<file path="src/rtl/fp_normalize.sv">
// fp_normalize: post-add normalization stage of the FP ALU datapath.
// Takes the raw carry+significand sum, normalizes it one bit per cycle and
// packs an IEEE-754 single-precision word (truncation rounding).
module fp_normalize #(
    parameter int unsigned MANT_W = 24,
    parameter int unsigned EXP_W  = 8
) (
    input  logic                    clk,
    input  logic                    reset,
    input  logic                    in_valid,
    output logic                    in_ready,
    input  logic                    in_sign,
    input  logic [EXP_W-1:0]        in_exp,
    input  logic [MANT_W:0]         in_mant,
    output logic                    out_valid,
    input  logic                    out_ready,
    output logic [EXP_W+MANT_W-1:0] out_result,
    output logic                    out_ovf,
    output logic                    out_unf,
    output logic                    busy
);

    localparam int unsigned FRAC_W = MANT_W - 1;
    localparam int unsigned MAG_W  = EXP_W + FRAC_W;

    localparam logic [EXP_W-1:0] EXP_MAX     = '1;
    localparam logic [EXP_W-1:0] EXP_OVF_LIM = EXP_MAX - EXP_W'(1);
    localparam logic [EXP_W-1:0] EXP_ONE     = EXP_W'(1);

    typedef enum logic [2:0] {
        IDLE,
        CHECK,
        SHIFT,
        PACK,
        DONE
    } state_t;

    state_t                    r_state;
    logic                      r_sign;
    logic [EXP_W-1:0]          r_exp;
    logic [MANT_W:0]           r_mant;
    logic                      r_out_valid;
    logic [EXP_W+MANT_W-1:0]   r_out_result;
    logic                      r_ovf;
    logic                      r_unf;

    // Ready only while idle; reset masks it so nothing is accepted during reset.
    assign in_ready   = (r_state == IDLE) && !reset;
    assign busy       = (r_state != IDLE);
    assign out_valid  = r_out_valid;
    assign out_result = r_out_result;
    assign out_ovf    = r_ovf;
    assign out_unf    = r_unf;

    // Control FSM: classify, normalize one bit per cycle, pack and hand off.
    always_ff @(posedge clk) begin
        if (reset) begin
            r_state      <= IDLE;
            r_sign       <= 1'b0;
            r_exp        <= '0;
            r_mant       <= '0;
            r_out_valid  <= 1'b0;
            r_out_result <= '0;
            r_ovf        <= 1'b0;
            r_unf        <= 1'b0;
        end else begin
            case (r_state)
                IDLE: begin
                    if (in_valid) begin
                        r_sign  <= in_sign;
                        r_exp   <= in_exp;
                        r_mant  <= in_mant;
                        r_state <= CHECK;
                    end
                end

                CHECK: begin
                    if (r_exp == EXP_MAX) begin
                        // Infinite/NaN exponent in: saturate to signed infinity.
                        r_out_result <= {r_sign, EXP_MAX, FRAC_W'(0)};
                        r_ovf        <= 1'b1;
                        r_unf        <= 1'b0;
                        r_state      <= DONE;
                    end else if (r_mant == '0) begin
                        // Exact cancellation always yields +0.
                        r_out_result <= '0;
                        r_ovf        <= 1'b0;
                        r_unf        <= 1'b0;
                        r_state      <= DONE;
                    end else if (r_exp == '0) begin
                        r_out_result <= {r_sign, MAG_W'(0)};
                        r_ovf        <= 1'b0;
                        r_unf        <= 1'b1;
                        r_state      <= DONE;
                    end else if (r_mant[MANT_W]) begin
                        if (r_exp == EXP_OVF_LIM) begin
                            r_out_result <= {r_sign, EXP_MAX, FRAC_W'(0)};
                            r_ovf        <= 1'b1;
                            r_unf        <= 1'b0;
                            r_state      <= DONE;
                        end else begin
                            // Carry out: one right shift, LSB truncated.
                            r_mant  <= r_mant >> 1;
                            r_exp   <= r_exp + EXP_ONE;
                            r_state <= PACK;
                        end
                    end else if (r_mant[MANT_W-1]) begin
                        r_state <= PACK;
                    end else begin
                        r_state <= SHIFT;
                    end
                end

                SHIFT: begin
                    if (r_exp == EXP_ONE) begin
                        // Next shift would need exponent 0: flush to signed zero.
                        r_out_result <= {r_sign, MAG_W'(0)};
                        r_ovf        <= 1'b0;
                        r_unf        <= 1'b1;
                        r_state      <= DONE;
                    end else begin
                        r_mant <= r_mant << 1;
                        r_exp  <= r_exp - EXP_ONE;
                        if (r_mant[MANT_W-2]) begin
                            r_state <= PACK;
                        end
                    end
                end

                PACK: begin
                    r_out_result <= {r_sign, r_exp, r_mant[FRAC_W-1:0]};
                    r_ovf        <= 1'b0;
                    r_unf        <= 1'b0;
                    r_state      <= DONE;
                end

                DONE: begin
                    // Raise valid one cycle after the result settles, hold until taken.
                    if (!r_out_valid) begin
                        r_out_valid <= 1'b1;
                    end else if (out_ready) begin
                        r_out_valid <= 1'b0;
                        r_state     <= IDLE;
                    end
                end

                default: begin
                    r_state <= IDLE;
                end
            endcase
        end
    end

endmodule

</file>
<file path="config.mk">
export PLATFORM = asap7
export DESIGN_NAME = fp_normalize
export DESIGN_NICKNAME = d
export VERILOG_FILES = /design/src/rtl/fp_normalize.sv
export SDC_FILE = /design/constraint.sdc
export NUM_CORES = 1
export LEC_CHECK = 0
export ABC_AREA = 1
export BUFFER_PORTS_ARGS = -buffer_cell BUFx2_ASAP7_75t_R
export CORE_AREA = 2 2 15.9 16.1
export CORNER = TC
export DETAILED_ROUTE_END_ITERATION = 10
export DIE_AREA = 0 0 17.9 18.1
export HOLD_SLACK_MARGIN = 10.0
export PLACE_DENSITY = 0.58
export SYNTH_ARGS = -nofsm -noshare
export SYNTH_HDL_FRONTEND = slang
export SYNTH_SLANG_ARGS = --single-unit
</file>
<file path="constraint.sdc">
# times in ps, capacitances in fF
create_clock -name clk -period 460 [get_ports clk]
set_clock_uncertainty 5 [all_clocks]
set_input_delay 46 -clock clk [delete_from_list [all_inputs] [get_ports clk]]
set_output_delay 46 -clock clk [all_outputs]
set_load 5 [all_outputs]
</file>
==> flow_results.xml <==
<?xml version="1.0" encoding="UTF-8"?>
<metrics>
  <group name="synthesis">
    <metric name="yosysUniqueCellTypes" unit="">24</metric>
    <metric name="post_synth_inst_count" unit="">626</metric>
    <metric name="synth_largest_area_cell" unit="">DFFHQNx1_ASAP7_75t_R</metric>
    <metric name="synth_area_leaders" unit="">DFFHQNx1_ASAP7_75t_R (28%), OAI21x1_ASAP7_75t_R (14%), NAND2x1_ASAP7_75t_R (11%), AOI21x1_ASAP7_75t_R (10%), NAND3x1_ASAP7_75t_R (8.1%)</metric>
    <metric name="cell_with_the_most_instances_after_synthesis" unit="">NAND2x1_ASAP7_75t_R</metric>
    <metric name="synthFlopType" unit="">DFFHQNx1_ASAP7_75t_R</metric>
    <metric name="synth_commonest_cells" unit="">NAND2x1_ASAP7_75t_R (95), INVx1_ASAP7_75t_R (92), OAI21x1_ASAP7_75t_R (88)</metric>
    <metric name="synth_compound_area_share" unit="%">31.2</metric>
    <metric name="synth.yosys.seq_area_share" unit="%">27.8</metric>
    <metric name="synth_top_area_share" unit="%">27.8</metric>
    <metric name="postSynthRegisterBits" unit="">72</metric>
    <metric name="post_synth_fa_ha_maj_area_fraction" unit="%">0</metric>
    <metric name="synth.yosys.warnings" unit="">1</metric>
    <metric name="post_synth_instance_area" unit="um^2">75.6</metric>
    <metric name="syn-num-nets" unit="">664</metric>
    <metric name="dominant_combinational_cell_family_by_area_after_synthesis" unit="">compound AO/OA/AOI/OAI gates</metric>
    <metric name="post_synthesis_async_set_or_reset_flop_share" unit="%">0</metric>
    <metric name="post_synth_xor_area_fraction" unit="%">0</metric>
    <metric name="synth.avg_cell_area" unit="um^2">0.121</metric>
    <metric name="synth-simple-area-share" unit="%">30.3</metric>
  </group>
  <group name="placement">
    <metric name="hpwl" unit="mm">1.22</metric>
    <metric name="gp_congestion" unit="">0.562</metric>
    <metric name="placement.io_buffers" unit="">74</metric>
    <metric name="place_ws" unit="ps">60.5</metric>
  </group>
  <group name="setup_path">
    <metric name="cell_at_the_slowest_stage_of_the_critical_path" unit="">DFFHQNx1_ASAP7_75t_R</metric>
    <metric name="path_delay_family" unit="">simple AND/OR/NAND/NOR gates</metric>
    <metric name="crit_path_cell_trace" unit="">NOR2x1 -&gt; NAND2x2 -&gt; NOR2x1 -&gt; NOR2x2 -&gt; NAND2x2 -&gt; OAI21x1 -&gt; BUFx6f -&gt; NAND2x1 -&gt; AOI21x1</metric>
    <metric name="timing.critical_path.slowest_cell_delay" unit="ps">82</metric>
    <metric name="crit_path_end_kind" unit="">flop</metric>
    <metric name="critical_path_arrival" unit="ps">447</metric>
    <metric name="critical_path.max_fanout" unit="">20</metric>
    <metric name="worstSetupPathType" unit="">reg -&gt; reg</metric>
    <metric name="worst_setup_sp_type" unit="">flop</metric>
    <metric name="required" unit="ps">503</metric>
    <metric name="critical_path.n_buffers_inverters" unit="">1</metric>
  </group>
  <group name="clock_tree">
    <metric name="postCtsSetupRepairBufs" unit="">0</metric>
    <metric name="ctsHtreeMaxLevel" unit="">3</metric>
    <metric name="cts_buffers" unit="">9</metric>
    <metric name="cts-resized-gates" unit="">0</metric>
    <metric name="clockRootBuffer" unit="">BUFx4_ASAP7_75t_R</metric>
    <metric name="cts.sinks" unit="">72</metric>
    <metric name="insertion_delay" unit="ps">66</metric>
    <metric name="cts.path.max_buffers" unit="">2</metric>
    <metric name="path_clk_slew" unit="ps">25</metric>
    <metric name="tritoncts" unit="">built</metric>
  </group>
  <group name="floorplanning">
    <metric name="fp.coreArea" unit="um^2">190</metric>
    <metric name="die_outline_area" unit="um^2">324</metric>
    <metric name="boundaryPins" unit="">75</metric>
    <metric name="die-height" unit="um">18.1</metric>
    <metric name="die-width" unit="um">17.9</metric>
    <metric name="floorplan.initialDensity" unit="%">39.7</metric>
    <metric name="rows" unit="">51</metric>
  </group>
  <group name="detailed_routing">
    <metric name="drt_iter0_drc" unit="">82</metric>
    <metric name="via_per_inst" unit="">6.63</metric>
    <metric name="antenna_violating_nets_post_route" unit="">0</metric>
    <metric name="drt-wirelength-per-cell" unit="um">2.01</metric>
    <metric name="drc_errors" unit="">0</metric>
    <metric name="wl" unit="mm">1.60</metric>
    <metric name="via_total_after_detailed_routing" unit="">5263</metric>
    <metric name="drt_pass1_iterations" unit="">4</metric>
  </group>
  <group name="global_routing">
    <metric name="grt.overflow.total" unit="">0</metric>
    <metric name="maximum_number_of_pins_on_one_net_before_global_route_repair" unit="">46</metric>
    <metric name="grt.total_usage" unit="%">6.05</metric>
    <metric name="grt_first_pass_wirelength" unit="mm">2.55</metric>
    <metric name="number_of_global_route_vias_before_repair" unit="">5028</metric>
  </group>
  <group name="timing">
    <metric name="rsz0062_at_grt" unit="">no</metric>
    <metric name="tightestPinTransition" unit="ps">213</metric>
    <metric name="worst_slack" unit="ps">56.8</metric>
    <metric name="worst_case_headroom_to_the_max_slew_limit" unit="%">33.5</metric>
    <metric name="period_share" unit="%">87.7</metric>
    <metric name="max_freq" unit="MHz">2480</metric>
    <metric name="fin_crit" unit="ps">403</metric>
    <metric name="final_max_slew_viol_count" unit="">0</metric>
    <metric name="setup_tns" unit="ps">0</metric>
    <metric name="final-setup-viol-count" unit="">0</metric>
    <metric name="final-hold-violation-count" unit="">0</metric>
  </group>
  <group name="worst_hold_path">
    <metric name="worst_hold_path_type" unit="">in -&gt; reg</metric>
  </group>
  <group name="power">
    <metric name="p_leak" unit="uW">0.0660</metric>
    <metric name="vdd.ir_drop.worst" unit="mV">4.64</metric>
    <metric name="power_per_cell_area" unit="nW/um^2">18100</metric>
  </group>
  <group name="final_layout">
    <metric name="final_nets" unit="">725</metric>
    <metric name="fillers" unit="">1015</metric>
    <metric name="area_growth" unit="%">10.6</metric>
    <metric name="ratio_of_cells_with_drive_above_1_in_the_final_layout" unit="%">21.5</metric>
    <metric name="antenna_cells" unit="">0</metric>
  </group>
  <group name="run">
    <metric name="maxCapViolCount" unit="">0</metric>
  </group>
  <group name="run_status">
    <metric name="status" unit="">finished, final reports clean</metric>
  </group>
</metrics>
-- through the flow --
step	instance area [um^2]	total power, uW	std cells	util (%)	hold WS, ps
finish	83.6	1510	794	43.9	17.5
global route	83.6	1580	794	43.9	14.4
CTS	83.6	1520	794	43.9	15.8
detailed placement	81.8	1400	776	43.0	61.4
global placement	81.8	1400	776	43.0	60.8
floorplan	75.6	1310	626	-	57.8
-- state kept, by name, summed over array words and instances (netlist names) --
| register | count |
|---|---|
| out_ovf | 1 |
| out_result | 32 |
| out_unf | 1 |
| out_valid | 1 |
| r_exp | 8 |
| r_mant | 25 |
| r_sign | 1 |
| r_state | 3 |
-- worst register-to-register path, stage delays in order, from the launching register on --
cell	delay, ps
DFFHQNx1_ASAP7_75t_R	82
NOR2x1_ASAP7_75t_R	40
NAND2x2_ASAP7_75t_R	33
NOR2x1_ASAP7_75t_R	31
NOR2x2_ASAP7_75t_R	22
NAND2x2_ASAP7_75t_R	14
OAI21x1_ASAP7_75t_R	69
BUFx6f_ASAP7_75t_R	50
NAND2x1_ASAP7_75t_R	28
AOI21x1_ASAP7_75t_R	14
-- area by class of cell --
cell class / instances / area [um^2] / share of cell area (%)
Clock buffer: 12 / 1.31 / 1.57
Clock inverter: 4 / 0.321 / 0.384
Inverter: 98 / 4.40 / 5.27
Multi-Input combinational cell: 414 / 46.5 / 55.6
Sequential cell: 72 / 21.0 / 25.1
Tap cell: 102 / 2.97 / 3.56
Timing Repair Buffer: 92 / 7.13 / 8.53
-- report_power, final --
| group | switching, uW | internal (uW) |
|---|---|---|
| clock network | 69.8 | 54.3 |
| logic | 701 | 328 |
| registers | 63.4 | 295 |
| total | 834 | 678 |
-- final timing paths --
path | from | depth (start not counted) | slack [ps] | endpoint
worst max-delay path | r_exp[2] | 9 | 57 | out_result[3]
worst min-delay path | reset | 3 | 18 | out_result[16]
worst max register to register | r_exp[2] | 9 | 57 | out_result[3]
worst min register to register | r_mant[24] | 1 | 60 | r_mant[24]
-- cell usage in the layout (no fill, tap or decap), drive strengths merged --
cell | synthesis | final
AOI211 | 1 | 1
NAND2 | 100 | 100
DFFHQN | 72 | 72
AND2 | 8 | 8
BUF | 42 | 104
NOR2 | 55 | 55
INV | 98 | 102
NOR3 | 3 | 3
AOI22 | 24 | 24
OA21 | 6 | 6
AO21 | 14 | 14
NAND3 | 38 | 38
OAI21 | 88 | 88
OA211 | 1 | 1
OR3 | 1 | 1
AOI21 | 66 | 66
AND3 | 9 | 9
-- per-layer routing --
layer  wire length [um]  global-route usage, %  up-vias
M4                  122                   1.66       58
M7                    0                      0        -
M3                  744                   11.7      225
M5                   67                   2.15        0
M6                    0                      0        0
M2                  661                   14.0     2840
M1                    -                      -     2140
-- cell families after synthesis --
logic type,after synthesis
buffers and inverters,140
AO/OA/AOI/OAI,200
flip-flops,72
AND/OR/NAND/NOR,214
-- repair_timing --
action	CTS	global route
hold buffers	2	0
endpoints found under the setup margin	0	0
endpoints found under the hold margin	12	0
(Power assumes the default switching activity.)
